**config.mk**
```make
export PLATFORM = asap7
export DESIGN_NAME = audio_pdm_out
export DESIGN_NICKNAME = d
export VERILOG_FILES = /design/src/rtl/audio_pdm_out.sv
export SDC_FILE = /design/constraint.sdc
export NUM_CORES = 1
export LEC_CHECK = 0
export ABC_CLOCK_PERIOD_IN_PS = 596
export BUFFER_PORTS_ARGS = -buffer_cell BUFx2_ASAP7_75t_R
export CAP_MARGIN = 20
export CORE_AREA = 1 1 10.1 10.3
export CORNER = BC
export DETAILED_ROUTE_END_ITERATION = 8
export DIE_AREA = 0 0 11.1 11.3
export MAX_ROUTING_LAYER = M5
export PLACE_DENSITY = 0.86
export SYNTH_ARGS = -nofsm -noshare
export SYNTH_HDL_FRONTEND = slang
export SYNTH_SLANG_ARGS = --single-unit
```
**constraint.sdc**
```tcl
# times in ps, capacitances in fF
create_clock -name clk -period 596 [get_ports clk]
set_input_delay 119.2 -clock clk [delete_from_list [all_inputs] [get_ports clk]]
set_output_delay 119.2 -clock clk [all_outputs]
set_load 2 [all_outputs]
```
**src/rtl/audio_pdm_out.sv**
```systemverilog
// Audio output stage: one-entry sample hold, sample-rate tick divider and first-order sigma-delta PDM.
// A sample reaches pdm_out 2 cycles after its tick; sample_ready drops while the hold register is full.
module audio_pdm_out #(
  parameter int BITDEPTH      = 14,
  parameter int CLKDIV        = 1024,
  parameter int UNDERRUN_BITS = 8
) (
  input  logic                     clk,
  input  logic                     rst,
  input  logic                     enable,
  input  logic [BITDEPTH-1:0]      sample_in,
  input  logic                     sample_valid,
  output logic                     sample_ready,
  output logic                     sample_tick,
  input  logic                     underrun_clr,
  output logic [UNDERRUN_BITS-1:0] underrun_count,
  output logic                     pdm_out
);

  localparam int                     DIVW     = $clog2(CLKDIV);
  localparam logic [DIVW-1:0]        DIV_LAST = DIVW'(CLKDIV - 1);
  localparam logic [BITDEPTH-1:0]    MIDSCALE = {1'b1, {(BITDEPTH-1){1'b0}}};
  localparam logic [UNDERRUN_BITS-1:0] UND_MAX = '1;

  logic [DIVW-1:0]     div;
  logic [BITDEPTH-1:0] hold;
  logic                hold_full;
  logic [BITDEPTH-1:0] current;
  logic [BITDEPTH-1:0] acc;
  logic [BITDEPTH:0]   sum;
  logic                accept;
  logic                underrun;

  assign sample_ready = !hold_full;
  assign sample_tick  = enable && (div == DIV_LAST);
  assign accept       = sample_valid && sample_ready;
  assign underrun     = sample_tick && !hold_full && !sample_valid;
  assign sum          = {1'b0, acc} + {1'b0, current};

  always_ff @(posedge clk or posedge rst) begin
    if (rst) begin
      div <= '0;
    end else if (!enable || sample_tick) begin
      div <= '0;
    end else begin
      div <= div + DIVW'(1);
    end
  end

  // On a tick the hold drains first; an empty hold lets a same-cycle sample bypass straight to current.
  always_ff @(posedge clk or posedge rst) begin
    if (rst) begin
      hold      <= '0;
      hold_full <= 1'b0;
      current   <= MIDSCALE;
    end else if (sample_tick) begin
      if (hold_full) begin
        current   <= hold;
        hold_full <= 1'b0;
      end else if (sample_valid) begin
        current <= sample_in;
      end
    end else if (accept) begin
      hold      <= sample_in;
      hold_full <= 1'b1;
    end
  end

  always_ff @(posedge clk or posedge rst) begin
    if (rst) begin
      underrun_count <= '0;
    end else if (underrun_clr) begin
      underrun_count <= '0;
    end else if (underrun && (underrun_count != UND_MAX)) begin
      underrun_count <= underrun_count + UNDERRUN_BITS'(1);
    end
  end

  always_ff @(posedge clk or posedge rst) begin
    if (rst) begin
      acc     <= '0;
      pdm_out <= 1'b0;
    end else if (enable) begin
      acc     <= sum[BITDEPTH-1:0];
      pdm_out <= sum[BITDEPTH];
    end else begin
      acc     <= '0;
      pdm_out <= 1'b0;
    end
  end

endmodule

```
* Word-level counts from Yosys, hierarchy flattened
Cells that the tools add are included.
** Storage, ports and cells
- Output and inout port bits :: 11
- Word-level logic and storage cells :: 36
- Input bits :: 19
- Flip-flop bits (word level) :: 62
** Cells by class
- Bitwise logic cells :: 1
- Multiplexer cells :: 9
- Reduce and logical (&&, ||, !) cells :: 14
- Equality and inequality tests :: 2
- Add/subtract/negate cells :: 3
** Operators with widths (number)
- $mux 14 :: 3
- $mux 8 :: 2
- $add 14x14->15 :: 1
- $add 10x1->10 const B :: 1
- $eq 10x10->1 const B :: 1
- $mux 10 :: 1
- $add 8x1->8 const B :: 1
- $ne 8x8->1 const B :: 1
- $reduce_bool 2->1 :: 3
- $logic_and 1x1->1 :: 5
- $reduce_and 2->1 :: 2
- $logic_not 1->1 :: 3
- $mux 1 :: 3
- $logic_or 1x1->1 :: 1
- $not 1->1 :: 1

* Depth between registers and ports, before layout
Gate-level depths: netlist of run 1.
- Depth after elaboration :: 7
- Depth in mapped cells :: 8
- Gate-level depth less buffers :: 8

* Worst setup path before layout of run 1
No wires, ideal clock.
- Path kind :: input to output
- From :: in enable
- To :: out sample_tick
- Data arrival time :: 190.2 ps
- Data required time :: 476.8 ps
- Path buffers :: 0
- Slack :: 286.6 ps
- Stages on the path :: 3
- Cell sequence :: INVx1 OR5x1 INVx1
** Between the ends
- Longest elaborated chain between the ends :: 1
** Ends and longest elaborated chain
- from (decl) :: line 10 : input logic enable,
- $logic_and 1x1->1 :: line 35 : assign sample_tick = enable && (div == DIV_LAST);
- to (decl) :: line 14 : output logic sample_tick,
No other way between the ends.

* Final worst setup path of run 1
Same ends and word-level chain as after synthesis.

==> metrics.md, run 1 <==
| Metric | Value |
|---|---|
| Status | `completed` |
| Clock latency on the worst-skew pair | `46 ps` |
| Fill count | `416` |
| Final HPWL from detailed placement | `596 µm` |
| Vias | `3,299` |
| Worst setup SP type | `primary input` |
| CP cell instances | `BUFx2 > INVx1 > OR5x1 > INVx1 > BUFx2` |
| Area of the multi-input gates | `27.0 µm²` |
| M3 wire length | `398 µm` |
| Leak | `31.2 nW` |
| TritonCTS clock tree | `done` |
| Max incr delay on CP | `47 ps` |
| Ant. Diodes | `0` |
| Max transition margin | `38.2%` |
| Synthesized area | `52.6 µm²` |
| VDD IR max | `between 2000 and 2500 µV` |
| DR vias/cell | `6.48` |
| Final period utilization | `63.1%` |
| WL M2 | `311 µm` |
| Synth Flop Type | `DFFASRHQNx1` |
| IO Port Bufs | `29` |
| Register-to-Register Path Depth | `5` |
| Post-layout net count | `457` |
| Min Tclk post-route | `376 ps` |
| Register area share after synthesis | `44.7%` |
| Rows | `34` |
| Die width | `between 10 and 15 µm` |
| RSZ-0062 raised after global routing | `no` |
| Hold Startpoint | `div[8]` |
| Largest net degree at the start of global routing | `63` |
| Post CTS Setup Buffer Count | `0` |
| R2R Path Start | `div[0]` |
| Final core utilization | `71.8%` |
| Hold Path Class | `flip-flop to flip-flop` |
| Initial Util | `63.2%` |
| Worst EP arrival | `about 260 ps` |
| Global Route Usage Sum | `11.2%` |
| Root buffer cell | `BUFx2` |
| Synth async-reset ratio | `100%` |
| WL/cell | `1.57 µm` |
| Final hold vios | `0` |
| Fmax | `approximately 2700 MHz` |
| # Max-Cap Violations | `0` |
| Cell count after synthesis | `350` |
| Share of layout cells above drive strength 1 | `40.1%` |
| Yosys warns | `1` |
| Measured slew at the worst slew-check pin | `198 ps` |
| Core footprint | `83.3 µm²` |
| Die Area | `125 µm²` |
| Worst setup path category | `primary input to output pin` |
| Register area | `around 24 µm²` |
| M4 WL | `57 µm` |
| RD Place Congestion | `0.603` |
| R2R setup slack | `around 290 ps` |
| Vias in the first global route | `3,119` |
| Synth top cells by count | `62 x DFFASRHQNx1, 55 x NAND2x1, 49 x OA21x2` |
| Setup TNS | `0 ps` |
| WHS Endpoint | `div[8]` |
| Cell taking the most area after synthesis | `DFFASRHQNx1` |
| Post-synth top area share | `44.7%` |
| Final setup violation count | `0` |
| Clock Sinks | `62` |
| Drt pass-1 iters | `4` |
| DRT antenna net count | `0` |
| Ports | `30` |
| Reg clk slew, reported paths | `22 ps` |
| Die H | `~11 µm` |
| Layout area overhead | `13.7%` |
| Largest fanout on the critical path | `20` |
| Iteration-0 DRC Markers | `90` |
| # resized after CTS | `0` |
| Library cells used by synthesis | `33` |
| Top Layer Used | `M5` |
| Clock buffer depth | `2` |
| Worst path slowest cell | `OR5x1` |
| CTS Hold Bufs | `0` |
| Max Slew Vio Count | `0` |
| Power density over the cells | `8350 nW/µm²` |
| Hold Path Stages | `2` |
| Drt total wl | `between 700 and 800 µm` |
| Clock skew | `4.17 ps` |
| First-pass GRT wire length | `1380 µm` |
| Cts bufs inserted | `9` |
| Synth area leaders | `DFFASRHQNx1 45%, OA21x2 9.5%, NAND2x1 9.1%` |
| Grt ovf | `0` |
| Worst Setup End Kind | `output pin` |
| Residual DRC | `0` |
| CTS H-tree depth | `3` |
| Most common cell in the netlist | `DFFASRHQNx1` |
| WP data required | `~480 ps` |
| Synth Area per Inst | `between 0.15 and 0.2 µm²` |
| Synth Register Bits | `between 60 and 70` |
| Reg-to-reg endpoint | `hold[7]` |
[sequential cells by signal, summed over array words and instances, names as in the netlist]
signal,cells
acc,14
current,14
underrun_count,8
pdm_out,1
hold,14
hold_full,1
div,10
[power breakdown]
group	switching, mW	internal (mW)	leakage [nW]
Clock	0.0572	0.0557	1.19
Combinational	0.0831	0.128	23.0
Sequential	0.0298	0.146	7.02
[cells in the final DEF, fill, tap and decap left out]
| cell | netlist | layout |
|---|---|---|
| AND2x2 | 23 | 23 |
| OR4x1 | 5 | 5 |
| OA21x2 | 49 | 49 |
| OA222x2 | 1 | 1 |
| OA22x2 | 1 | 1 |
| BUFx2 | 10 | 38 |
| OR5x1 | 2 | 2 |
| OAI22x1 | 1 | 1 |
| AO21x1 | 3 | 3 |
| INVx2 | 0 | 1 |
| TIEHIx1 | 1 | 62 |
| OA221x2 | 1 | 1 |
| OAI21x1 | 6 | 6 |
| OR2x2 | 9 | 9 |
| AOI21x1 | 4 | 4 |
| FAx1 | 1 | 1 |
| AND2x4 | 1 | 1 |
| NOR2x1 | 8 | 8 |
| OR3x1 | 15 | 15 |
| INVx4 | 0 | 1 |
| NOR3x1 | 1 | 1 |
| XNOR2x1 | 1 | 1 |
| NAND2x1 | 55 | 55 |
| AND4x1 | 2 | 2 |
| DFFASRHQNx1 | 62 | 62 |
| XNOR2x2 | 18 | 18 |
| BUFx12 | 0 | 1 |
| XOR2x2 | 14 | 14 |
| INVx3 | 0 | 1 |
| BUFx8 | 0 | 3 |
| AND3x1 | 11 | 11 |
| AOI22x1 | 1 | 1 |
| OA211x2 | 4 | 4 |
| MAJx2 | 11 | 11 |
| INVx1 | 22 | 21 |
| AO221x1 | 3 | 3 |
[cells by family (layout without fill, tap and decap cells)]
family                   Yosys count  after routing  share of synthesized area, %
AND/OR/NAND/NOR                  132            132                          22.5
AO/OA/AOI/OAI                     74             74                          15.5
flip-flops                        62             62                          44.7
buffers and inverters             36             66                          3.99
XOR/XNOR                          33             33                          10.1
adder cells (fa/ha/maj)           12             12                          3.13
other                              1             62                        0.0831
[critical path, delay by kind of cell]
kind,cells,cell delay (ps)
and+or+nand+nor,1,47
buffers and inverters,4,84
[cell type report]
| cell class | count | share of cell area, % |
|---|---|---|
| Multi-Input combinational cell | 251 | 45.1 |
| Sequential cell | 62 | 39.3 |
| Tie cell | 62 | 4.53 |
| Timing Repair Buffer | 29 | 3.53 |
| Tap cell | 68 | 3.31 |
| Clock buffer | 13 | 2.36 |
| Inverter | 22 | 1.63 |
| Clock inverter | 2 | 0.268 |
[per-layer routing]
layer / vias up / GRT usage, %
M1: 1273 / -
M6: 0 / -
M7: - / -
M4: 29 / 2.20
M5: 0 / 3.72
M3: 156 / 16.3
M2: 1841 / 20.0
[worst max-delay path by stage]
stage / start / to / slack (ps)
global route: enable / sample_tick / 215
finish: enable / sample_tick / 220
CTS: enable / sample_tick / 222
floorplan: enable / sample_tick / 287
detailed placement: enable / sample_tick / 222
global placement: enable / sample_tick / 225
[through the flow]
stage	std cells	worst slack (ps)	total power, mW	area (µm²)	hold WS [ps]
CTS	509	222	0.499	59.8	48.9
finish	509	220	0.500	59.8	48.8
global placement	494	225	0.386	58.3	48.0
global route	509	215	0.514	59.8	50.0
floorplan	411	287	0.373	55.3	46.5
detailed placement	494	222	0.390	58.3	48.6
Note: power is estimated with default switching activity, not from simulation.
==> inputs of run 2 (changes only) <==
==> config.mk (replaced) <==
export PLATFORM = asap7
export DESIGN_NAME = audio_pdm_out
export DESIGN_NICKNAME = d
export VERILOG_FILES = /design/src/rtl/audio_pdm_out.sv
export SDC_FILE = /design/constraint.sdc
export NUM_CORES = 1
export LEC_CHECK = 0
export ABC_CLOCK_PERIOD_IN_PS = 320
export BUFFER_PORTS_ARGS = -buffer_cell BUFx2_ASAP7_75t_R
export CAP_MARGIN = 20
export CORE_AREA = 1 1 10.9 11.1
export CORNER = BC
export DETAILED_ROUTE_END_ITERATION = 8
export DIE_AREA = 0 0 11.9 12.1
export MAX_ROUTING_LAYER = M5
export PLACE_DENSITY = 0.78
export SYNTH_ARGS = -nofsm -noshare
export SYNTH_HDL_FRONTEND = slang
export SYNTH_SLANG_ARGS = --single-unit
==> constraint.sdc (replaced) <==
# times in ps, capacitances in fF
create_clock -name clk -period 320 [get_ports clk]
set_input_delay 64 -clock clk [delete_from_list [all_inputs] [get_ports clk]]
set_output_delay 64 -clock clk [all_outputs]
set_load 2 [all_outputs]
==> run 2 against run 1 <==
  * Die area is 15% higher
  * Final area is 1.2% higher
  * Clock skew is 1.2 ps lower
  * First-iteration DRC count is 10% higher
  * Power is 85% higher
  * Sequential share of layout area is 0.45 points lower
==> metrics.md, run 2 (same netlist as run 1, synthesis figures left out) <==
| Metric | Value |
|---|---|
| Global Route Usage Sum | `9.49% (was 11.2%)` |
| RD Place Congestion | `0.602 (was 0.603)` |
| Clock skew | `2.92 ps (was 4.17 ps)` |
| Worst Setup End Kind | `output pin (unchanged)` |
| Hold Path Stages | `2 (unchanged)` |
| Clock share of power | `22.0% (was 22.6%)` |
| Vias in the first global route | `3,079 (was 3,119)` |
| Ant. Diodes | `0 (unchanged)` |
| Status | `completed (unchanged)` |
| Clock latency on the worst-skew pair | `45 ps (was 46 ps)` |
| Clock Sinks | `62 (unchanged)` |
| # resized after CTS | `0 (unchanged)` |
| Clock buffer depth | `2 (unchanged)` |
| Power density over the cells | `15,200 nW/µm² (was 8350 nW/µm²)` |
| Residual DRC | `0 (unchanged)` |
| Die width | `11.9 µm (was 11.1 µm)` |
| Drt pass-1 iters | `3 (was 4)` |
| Drt total wl | `793 µm (was 799 µm)` |
| Reg-to-reg endpoint | `underrun_count[6] (was hold[7])` |
| Final setup violation count | `0 (unchanged)` |
| Most frequent cells in the layout | `62 x DFFASRHQNx1, 62 x TIEHIx1, 55 x NAND2x1 (unchanged)` |
| Reg clk slew, reported paths | `22 ps (about the same)` |
| Hold Path Class | `primary input to flip-flop (was flip-flop to flip-flop)` |
| WHS Endpoint | `underrun_count[7] (was div[8])` |
| Largest registers | `acc: 14 flops, current: 14 flops, hold: 14 flops (unchanged)` |
| Final HPWL from detailed placement | `588 µm (was 596 µm)` |
| Core footprint | `98.2 µm² (was 83.3 µm²)` |
| Hold Startpoint | `underrun_clr (was div[8])` |
| IO Port Bufs | `29 (unchanged)` |
| Layout area overhead | `15.0% (was 13.7%)` |
| RSZ-0062 raised after global routing | `no (unchanged)` |
| WL M2 | `338 µm (was 311 µm)` |
| Switching Share | `34.1% (about the same)` |
| Root buffer cell | `BUFx2 (unchanged)` |
| DR vias/cell | `6.33 (was 6.48)` |
| Pwr Total | `0.922 mW (was 0.500 mW)` |
| Iteration-0 DRC Markers | `99 (was 90)` |
| Largest net degree at the start of global routing | `36 (was 63)` |
| Cts bufs inserted | `9 (unchanged)` |
| M4 WL | `41 µm (was 57 µm)` |
| Register-to-Register Path Depth | `6 (was 5)` |
| Reg power frac | `35.4% (was 35.2%)` |
| Max Slew Vio Count | `0 (unchanged)` |
| Setup TNS | `0 ps (unchanged)` |
| Final hold vios | `0 (unchanged)` |
| Worst EP arrival | `230 ps (was 257 ps)` |
| CTS Hold Bufs | `0 (unchanged)` |
| Fmax | `3400 MHz` |
| R2R Path Start | `div[0] (unchanged)` |
| Max transition margin | `64.9% (was 38.2%)` |
| Crit path from | `div[0] (was enable)` |
| DRT antenna net count | `0 (unchanged)` |
| Total internal power | `0.608 mW (was 0.330 mW)` |
| First-pass GRT wire length | `1380 µm (unchanged)` |
| Worst setup path category | `flip-flop to output pin (was primary input to output pin)` |
| Fill count | `528 (was 416)` |
| Sw Pwr | `0.314 mW (was 0.170 mW)` |
| CTS H-tree depth | `3 (unchanged)` |
| Hold slack | `23.9 ps (was 48.8 ps)` |
| Ports | `30 (unchanged)` |
| Final period utilization | `92.0%` |
| TritonCTS clock tree | `done (unchanged)` |
| Rows | `37 (was 34)` |
| Initial Util | `53.6% (was 63.2%)` |
| Leak | `32.0 nW (was 31.2 nW)` |
| Vias | `3,300 (was 3,299)` |
| Die H | `12.1 µm (was 11.3 µm)` |
| Post CTS Setup Buffer Count | `0 (unchanged)` |
| Largest fanout on the critical path | `6 (was 20)` |
| M3 wire length | `382 µm (was 398 µm)` |
| Share of layout cells above drive strength 1 | `40.9% (was 40.1%)` |
| VDD IR max | `5330 µV (was 2400 µV)` |
| # Max-Cap Violations | `0 (unchanged)` |
| Die Area | `144 µm² (was 125 µm²)` |
| Worst setup SP type | `flip-flop (was primary input)` |
| WP data required | `256 ps (was 477 ps)` |
| Min Tclk post-route | `between 200 and 300 ps` |
| Post-layout net count | `462 (was 457)` |
| R2R setup slack | `52 ps (was 289 ps)` |
| Grt ovf | `0 (unchanged)` |
| Measured slew at the worst slew-check pin | `112 ps (was 198 ps)` |
| WL/cell | `1.52 µm (was 1.57 µm)` |
| Part of the power in combinational logic | `42.6% (was 42.2%)` |
run 2: cell types whose count changed in the layout (fill, tap and decap cells not counted), sizes merged:
cell / previous run / this run
BUF: 42 / 48
run 2: power groups by stage:
stage | Clock, mW | Combinational [mW] | Sequential, mW
after floorplan | 0 | 0.372 | 0.322
after global placement | 0 | 0.388 | 0.333
after detailed placement | 0 | 0.391 | 0.333
after CTS | 0.206 | 0.392 | 0.327
after global routing | 0.215 | 0.410 | 0.331
final | 0.203 | 0.393 | 0.327
run 2: through the flow:
stage	instances	cell area (µm²)	setup WS [ps]	utilization (%)
after floorplan	411	55.3	68.8	-
after global placement	505	59.0	60.7	60.1
after detailed placement	505	59.0	56.6	60.1
after CTS	521	60.5	23.6	61.7
after global routing	521	60.5	15.1	61.7
final	521	60.5	25.6	61.7
run 2: worst max-delay path, stage by stage (launching register included):
cell         delay, ps
DFFASRHQNx1         56
OR5x1               47
OR5x1               49
INVx1               14
BUFx2               18
run 2: how the worst max path moves through the flow:
| stage | endpoint | slack, ps | cells after the start |
|---|---|---|---|
| after floorplan | underrun_count[6] | 69 | 6 |
| after global placement | underrun_count[6] | 61 | 6 |
| after detailed placement | underrun_count[6] | 57 | 6 |
| after CTS | sample_tick | 24 | 4 |
| after global routing | sample_tick | 15 | 4 |
| final | sample_tick | 26 | 4 |
run 2: layout make-up:
class	count	area [µm²]	share of cell area, %
Inverter	22	0.977	1.61
Tap cell	74	2.16	3.56
Clock buffer	14	1.39	2.29
Tie cell	62	2.71	4.48
Timing Repair Buffer	34	2.67	4.41
Clock inverter	2	0.160	0.265
Sequential cell	62	23.5	38.8
Multi-Input combinational cell	251	27.0	44.6
run 2: metal layers:
layer / vias to the layer above / share of wire (%) / track usage (%)
M7: - / 0 / -
M6: 0 / 0 / -
M5: 0 / 3.8 / 3.16
M4: 29 / 5.2 / 1.76
M3: 125 / 48 / 13.2
M2: 1862 / 43 / 18.0
M1: 1284 / - / -
